===== src/rtl/icache_dm.sv =====
// Direct-mapped, read-only instruction cache with 4-word lines.
// Hits return in one cycle. A miss refills the line word by word from a variable-latency memory.
module icache_dm #(
    parameter int unsigned LINES = 16
) (
    input  logic        clk,
    input  logic        rst,
    input  logic        cpu_req,
    input  logic [31:0] cpu_addr,
    input  logic        flush,
    output logic [31:0] cpu_rdata,
    output logic        cpu_valid,
    output logic        cpu_stall,
    output logic        mem_en,
    output logic [31:0] mem_addr,
    input  logic [31:0] mem_rdata,
    input  logic        mem_done
);

    localparam int unsigned IW = $clog2(LINES);
    localparam int unsigned TW = 28 - IW;

    typedef enum logic [1:0] {StIdle, StFill, StResp} state_e;

    state_e            state_q, state_d;
    logic [LINES-1:0]  valid_q;
    logic [TW-1:0]     tag_q  [LINES];
    logic [31:0]       data_q [LINES*4];
    logic [29:0]       addr_q;
    logic [1:0]        k_q;
    logic              issue_q;
    logic              flush_pend_q;
    logic              cpu_valid_q;
    logic [31:0]       cpu_rdata_q;

    logic [IW-1:0]     req_idx;
    logic [TW-1:0]     req_tag;
    logic [1:0]        req_word;
    logic [IW-1:0]     miss_idx;
    logic [TW-1:0]     miss_tag;
    logic [1:0]        miss_word;
    logic              hit;
    logic              take_done;
    logic [1:0]        k_sel;
    logic              unused_byte_bits;

    assign req_idx   = cpu_addr[4 +: IW];
    assign req_tag   = cpu_addr[31 -: TW];
    assign req_word  = cpu_addr[3:2];
    assign miss_idx  = addr_q[2 +: IW];
    assign miss_tag  = addr_q[29 -: TW];
    assign miss_word = addr_q[1:0];
    assign unused_byte_bits = ^cpu_addr[1:0];

    assign hit = valid_q[req_idx] && (tag_q[req_idx] == req_tag);

    // The cycle that issues word 0 cannot also carry its completion.
    assign take_done = (state_q == StFill) && !issue_q && mem_done;

    always_comb begin
        state_d = state_q;
        case (state_q)
            StIdle: if (cpu_req && (flush || !hit)) state_d = StFill;
            StFill: if (take_done && (k_q == 2'd3)) state_d = StResp;
            StResp: state_d = StIdle;
            default: state_d = StIdle;
        endcase
    end

    // Next word's read is issued in the same cycle the previous one completes.
    always_comb begin
        k_sel    = take_done ? k_q + 2'd1 : k_q;
        mem_en   = issue_q || (take_done && (k_q != 2'd3));
        mem_addr = (state_q == StFill) ? {addr_q[29:2], k_sel, 2'b00} : 32'h0;
    end

    assign cpu_valid = cpu_valid_q;
    assign cpu_rdata = cpu_rdata_q;
    assign cpu_stall = (state_q != StIdle);

    always_ff @(posedge clk) begin
        if (rst) begin
            state_q      <= StIdle;
            valid_q      <= '0;
            addr_q       <= '0;
            k_q          <= '0;
            issue_q      <= 1'b0;
            flush_pend_q <= 1'b0;
            cpu_valid_q  <= 1'b0;
            cpu_rdata_q  <= '0;
        end else begin
            state_q     <= state_d;
            issue_q     <= 1'b0;
            cpu_valid_q <= 1'b0;
            case (state_q)
                StIdle: begin
                    if (flush) valid_q <= '0;
                    if (cpu_req) begin
                        if (hit && !flush) begin
                            cpu_valid_q <= 1'b1;
                            cpu_rdata_q <= data_q[{req_idx, req_word}];
                        end else begin
                            addr_q  <= cpu_addr[31:2];
                            k_q     <= '0;
                            issue_q <= 1'b1;
                        end
                    end
                end
                StFill: begin
                    if (flush) flush_pend_q <= 1'b1;
                    if (take_done) begin
                        k_q <= k_q + 2'd1;
                        if (k_q == 2'd3) begin
                            valid_q[miss_idx] <= 1'b1;
                            cpu_valid_q       <= 1'b1;
                            cpu_rdata_q       <= (miss_word == 2'd3) ? mem_rdata
                                                 : data_q[{miss_idx, miss_word}];
                        end
                    end
                end
                StResp: begin
                    // A flush seen during the miss leaves the fresh line invalid too.
                    if (flush || flush_pend_q) valid_q <= '0;
                    flush_pend_q <= 1'b0;
                end
                default: ;
            endcase
        end
    end

    always_ff @(posedge clk) begin
        if (!rst && take_done) begin
            data_q[{miss_idx, k_q}] <= mem_rdata;
            if (k_q == 2'd3) tag_q[miss_idx] <= miss_tag;
        end
    end

endmodule


===== config.mk =====
export PLATFORM = ihp-sg13g2
export DESIGN_NAME = icache_dm
export DESIGN_NICKNAME = d
export VERILOG_FILES = /design/src/rtl/icache_dm.sv
export SDC_FILE = /design/constraint.sdc
export NUM_CORES = 2
export LEC_CHECK = 0
export BUFFER_PORTS_ARGS = -buffer_cell sg13g2_buf_2
export CAP_MARGIN = 40
export CORE_MARGIN = 24
export CORE_UTILIZATION = 64
export CTS_BUF_LIST = sg13g2_buf_4 sg13g2_buf_8
export CTS_CLUSTER_SIZE = 7
export DETAILED_ROUTE_END_ITERATION = 7
export GPL_TIMING_DRIVEN = 0
export PLACE_DENSITY_LB_ADDON = 0.2
export SLEW_MARGIN = 5
export SYNTH_ARGS = -nofsm -noshare
export SYNTH_HDL_FRONTEND = slang
export SYNTH_SLANG_ARGS = --single-unit

===== constraint.sdc =====
create_clock -name clk -period 2.3 [get_ports clk]
set_input_delay 0 -clock clk [delete_from_list [all_inputs] [get_ports clk]]
set_output_delay 0 -clock clk [all_outputs]
set_load 0.03 [all_outputs]

# ---- Word-level counts from Yosys, hierarchy flattened
# Memories as Yosys holds them, arrays and structs flattened. A register that Yosys moved wholly into a read port is not among the register bits.
# Index checks and enable logic that the tools add are counted.
# W data, S select, Z words.
dict set report totals {
  regBits 85
  ramBits 2432
  input_bits 69
  out_inout_bits 67
  elab_cells 99
  memories 2
}
# memory words word_bits rd rd_clocked_by_memory_dff wr line
set mem_list {}
lappend mem_list {data_q 64 32 2 1 1 28} ;# logic [31:0] data_q [LINES*4];
lappend mem_list {tag_q 16 24 1 0 1 27} ;# logic [TW-1:0] tag_q [LINES];
dict set report classes {
  n_addsub 1
  magnitude_cmp 3
  n_eq_ne 16
  mux 37
  n_bitwise 4
  reduce_logical 28
}
# op count
set ops {}
lappend ops {{$mux W32} 6}
lappend ops {{$mux W16} 4}
lappend ops {{$pmux W32 S2} 1}
lappend ops {{$pmux W16 S3} 1}
lappend ops {{$eq A24 B24 Y1} 1}
lappend ops {{$ne A2 B2 Y1 const B} 9}
lappend ops {{$or A16 B16 Y16} 1}
lappend ops {{$mux W1} 12}
lappend ops {{$mux W6} 2}
lappend ops {{$lt A4 B5 Y1 const B} 2}
lappend ops {{$mux W2} 5}
lappend ops {{$reduce_and A5 Y1} 2}
lappend ops {{$logic_and A1 B1 Y1} 9}
lappend ops {{$pmux W2 S2} 2}
lappend ops {{$eq A2 B2 Y1 const B} 3}
lappend ops {{$reduce_and A3 Y1} 2}
lappend ops {{$reduce_bool A2 Y1} 3}
lappend ops {{$bmux W1 S4} 1}
lappend ops {{$demux W1 S4} 1}
lappend ops {{$ge A4 B1 Y1 const B} 1}
lappend ops {{$logic_not A1 Y1} 4}
lappend ops {{$ne A2 B1 Y1 const B} 2}
lappend ops {{$pmux W1 S2} 2}
lappend ops {{$reduce_and A2 Y1} 2}
lappend ops {{7 further kinds} 11}

# ---- Longest topological paths before layout
dict set report logic_depth {
  ltp_word 8
  mapped_depth 17
  mapped_depth_nobuf 9
}

# ---- Least setup slack after synthesis
# No wires, ideal clock.
dict set report synth_timing {
  path_kind {register to register}
  from {register with a tool-made name}
  to {register cpu_rdata_q[12], in the netlist cpu_rdata[12]}
  setup_ps 126
  arrival_ps 1785
  required_ps 2174
  path_slack_ps 389
  path_stages_with_launch 11
  path_buffers 5
  period_less_slack_ps 1911
  cell_sequence {dfrbpq_1 -> buf_1 -> buf_4 -> buf_2 -> buf_4 -> buf_2 -> mux4_1 -> mux4_1 -> mux4_1 -> a221oi_1 -> nor3_1}
}
# element line
set synth_lines {}
lappend synth_lines {{to (signal assigned)} 101} ;# cpu_rdata_q <= data_q[{req_idx, req_word}];
lappend synth_lines {{to (signal assigned)} 116} ;# cpu_rdata_q <= (miss_word == 2'd3) ? mem_rdata
lappend synth_lines {{to (decl)} 34} ;# logic [31:0] cpu_rdata_q;

# ---- Worst setup path after layout
dict set report layout_timing {
  from {input cpu_addr[3]}
  to {register cpu_rdata_q[21], in the netlist cpu_rdata[21]}
}
dict set report layout_between {
  elab_chain_cells 4
}
# element line
set layout_lines {}
lappend layout_lines {{from (decl)} 9} ;# input logic [31:0] cpu_addr,
lappend layout_lines {{$mem_v2 Z64 W32} n/a}
lappend layout_lines {{$mux W32} 99} ;# if (hit && !flush) begin
lappend layout_lines {{$mux W32} 98} ;# if (cpu_req) begin
lappend layout_lines {{$pmux W32 S2} 95} ;# case (state_q)
# No other way between the ends. The select of a mux whose other input is x is not followed.
# A chain may end at the register's enable or synchronous reset.

==> reports/metrics.yaml <==
pwr:
  pwr-share-seq: 0.609
  leakage_uw: 7.40
  switching_power_uw: 19100
  p_int_uw: 80600
  ir_drop_v: 0.0101
  combPwrFrac: 0.115
  swShare: 0.192
  pwr-share-clk: 0.276
  powerDensity_nw_per_um2: 337
run:
  drv_cap: 0
routing:
  route.metal4.wl_microns: 210000
  viasPerCell: 8.58
  metal3_length_microns: 403000
  drt_iter0_markers: 17400
  routedWlPerCell_microns: 78.6
  first_pass_iters: 6
  drt_wl_total_microns: 1010000
  via_count: 111000
  drc_errors: 0
  wirelength_metal2_microns: 347000
  ant_nets: 0
worst_setup_path:
  crit_path_end_kind: "flip-flop"
  crit_path_start_kind: "input port"
  critPathMaxFanout: 8
  worstPathArrival_ns: 3.41
  path_class: "input port to flip-flop"
  critical_path_required_ns: 2.73
final_layout:
  final_nets: 12900
  drive_gt1_frac: 0.156
  stdcell_area_sq_um: 296000
  synthToLayoutAreaGrowth_pct: 22.8
status:
  outcome: "finished, violations left"
  violations: "max-fanout violations, negative setup slack"
timing:
  drv_fanout: 1
  skew_ns: 0.0253
  period_needed_ns: 2.98
  drv_slew: 0
  tightestPinTransition_ns: 0.963
  post-route-period-util: 1.29
  max_slew_margin: 0.616
  fin_tns_setup_ns: -36.00
  rsz0062_at_grt: "true"
  whs_ns: 0.144
  setup_violations: 466
  timing.final.ws_setup_ns: -0.675
  max_freq_mhz: 336
  finalHoldViolCount: 0
global_routing:
  overflow: 0
  grt_start_max_net_pins: 17
  grt_pass1_wl_microns: 1260000
  grt_pass1_vias: 98100
  grt_antenna_before_repair: 16
  grt_util_all_layers: 0.285
clocking:
  clk_pin_slew_ns: 0.03
  cts_tree: "done"
  clockBufferDepth: 4
  cts.sinks: 2523
  clkLatencyLatePin_ns: 0.58
  h-tree-depth: 6
  cts_buffers: 442
  cts_root_buf: "buf_8"
synth:
  netlist_instances: 8519
  synth_warnings: 1
  ys.flop_type: "dfrbpq_1"
  synth_area_per_cell_sq_um: 28.3
  synth_seq_cells: 2523
  syn_area_sq_um: 241000
  synth_cell_types: 36
  yosysSeqAreaShare: 0.513
die:
  fp-row-count: 161
  io_pins: 136
  coreArea_sq_um: 373000
  initial_utilization: 0.645
  die_height_microns: 662
  die_w_microns: 662
  n_tap_cell: 0
  dieArea_sq_um: 438000
place:
  numPortBuffers: 84
  gp_congestion: 0.685
  dpl.hpwl_microns: 809000
  placed_cell_area_sq_um: 271000
min_path:
  hold_path_class: "input port to flip-flop"
-- power groups by stage --
stage / Combinational [uW] / Clock (uW) / Sequential, uW
global placement: 8590 / 0 / 61200
finish: 11500 / 27500 / 60700
CTS: 10500 / 26400 / 60700
floorplan: 5670 / 0 / 61100
detailed placement: 9690 / 0 / 61300
global route: 11300 / 28100 / 60700
-- worst paths after layout --
path,start,to,slack (ns),cells past startpoint
max reg2reg,flip-flop,cpu_rdata[1],-0.61,13
min,cpu_addr[12],addr_q[10],0.14,4
max,cpu_addr[3],cpu_rdata[21],-0.68,17
min reg2reg,valid_q[12],valid_q[12],0.29,2
-- area by class of cell --
cell class | instances | area [sq um]
Clock buffer | 465 | 11000
Sequential cell | 2523 | 124000
Timing Repair Buffer | 1397 | 21000
Fill cell | 12200 | 77500
Tie cell | 2525 | 18300
Buffer | 1051 | 14500
Multi-Input combinational cell | 4910 | 107000
Inverter | 19 | 132
Antenna cell | 18 | 98.0
Clock inverter | 1 | 10.9
-- routing by layer --
layer | up-vias | GRT usage | share of wire
Metal5 | - | 0.0349 | 0.054
Metal4 | 3051 | 0.155 | 0.21
Metal3 | 12200 | 0.433 | 0.40
Metal2 | 53200 | 0.539 | 0.34
Metal1 | 42300 | - | -
-- sequential cells by signal (all words and copies together) (netlist names), named ones only --
| name | cells |
|---|---|
| cpu_valid | 1 |
| state_q | 2 |
| cpu_rdata | 32 |
| issue_q | 1 |
| data_q | 2048 |
| addr_q | 30 |
| flush_pend_q | 1 |
| k_q | 2 |
| valid_q | 16 |
| tag_q | 384 |
-- logic make-up (layout without fill, tap and decap cells) --
logic type | count (synthesis) | count (layout) | synth area share
compound gates | 294 | 294 | 0.0126
xor+xnor | 33 | 33 | 0.00199
buf+inv | 1084 | 2933 | 0.0436
flops | 2523 | 2523 | 0.513
mux | 3915 | 3915 | 0.405
other cells | 2 | 2543 | 0.0000603
simple gates | 668 | 668 | 0.0236
-- cell usage after synthesis, drive strengths merged (21+ instances only) --
| master | instances | area, sq um |
|---|---|---|
| nand2 | 194 | 1410 |
| nor2b | 35 | 321 |
| mux4 | 1331 | 50700 |
| nor2 | 100 | 726 |
| buf | 1065 | 10400 |
| dfrbpq | 2523 | 124000 |
| a22oi | 40 | 434 |
| nand4 | 21 | 229 |
| nor3 | 61 | 553 |
| nand2b | 96 | 871 |
| nand3 | 64 | 581 |
| mux2 | 2584 | 46900 |
| a21oi | 112 | 1020 |
| xnor2 | 25 | 363 |
| and2 | 57 | 517 |
| a221oi | 53 | 769 |
| o21ai | 86 | 780 |
-- worst max-delay path: stages --
cell and delay [ns]:
buf_2 0.16, buf_8 0.15, buf_4 0.19, buf_8 0.16, buf_4 0.16, buf_1 0.15, buf_8 0.16, buf_8 0.14
buf_4 0.21, buf_4 0.23, buf_4 0.21, buf_8 0.15, nand2_1 0.10, nand3_1 0.06, o21ai_1 0.07, a221oi_1 0.78
mux2_1 0.25
-- metrics by stage --
stage	util	instances	setup slack (ns)	total power, uW
5_1_grt	0.792	12900	-0.470	100000
4_1_cts	0.780	12800	-0.577	97600
3_5_place_dp	0.725	12200	-4.59	71000
3_3_place_gp	0.696	11100	-1.72	69800
2_1_floorplan	-	11000	0.389	66800
6_report	0.793	12900	-0.675	99800
-- what timing repair did --
action                     4_1_cts  5_1_grt
gates resized for setup       1158      580
hold buffers                    81        2
hold endpoints to repair       381        2
setup endpoints to repair     1981     1657
pin swaps                       47       94
setup buffers                   76      101
-- cells in the final DEF, fill, tap and decap left out, drive strengths merged --
cell         count
a21o             3
a21oi          112
a221oi          53
a22oi           40
and2            57
and3             5
and4             4
antennanp       18
buf           2830
dfrbpq        2523
dlygate4sd3     83
inv             20
mux2          2584
mux4          1331
nand2          194
nand2b          96
nand3           64
nand3b           8
nand4           21
nor2           100
nor2b           35
nor3            61
nor4             7
o21ai           86
or2             10
or3              4
or4              2
tiehi         2523
tielo            2
xnor2           25
xor2             8
Power figures use the tool's default switching activity.
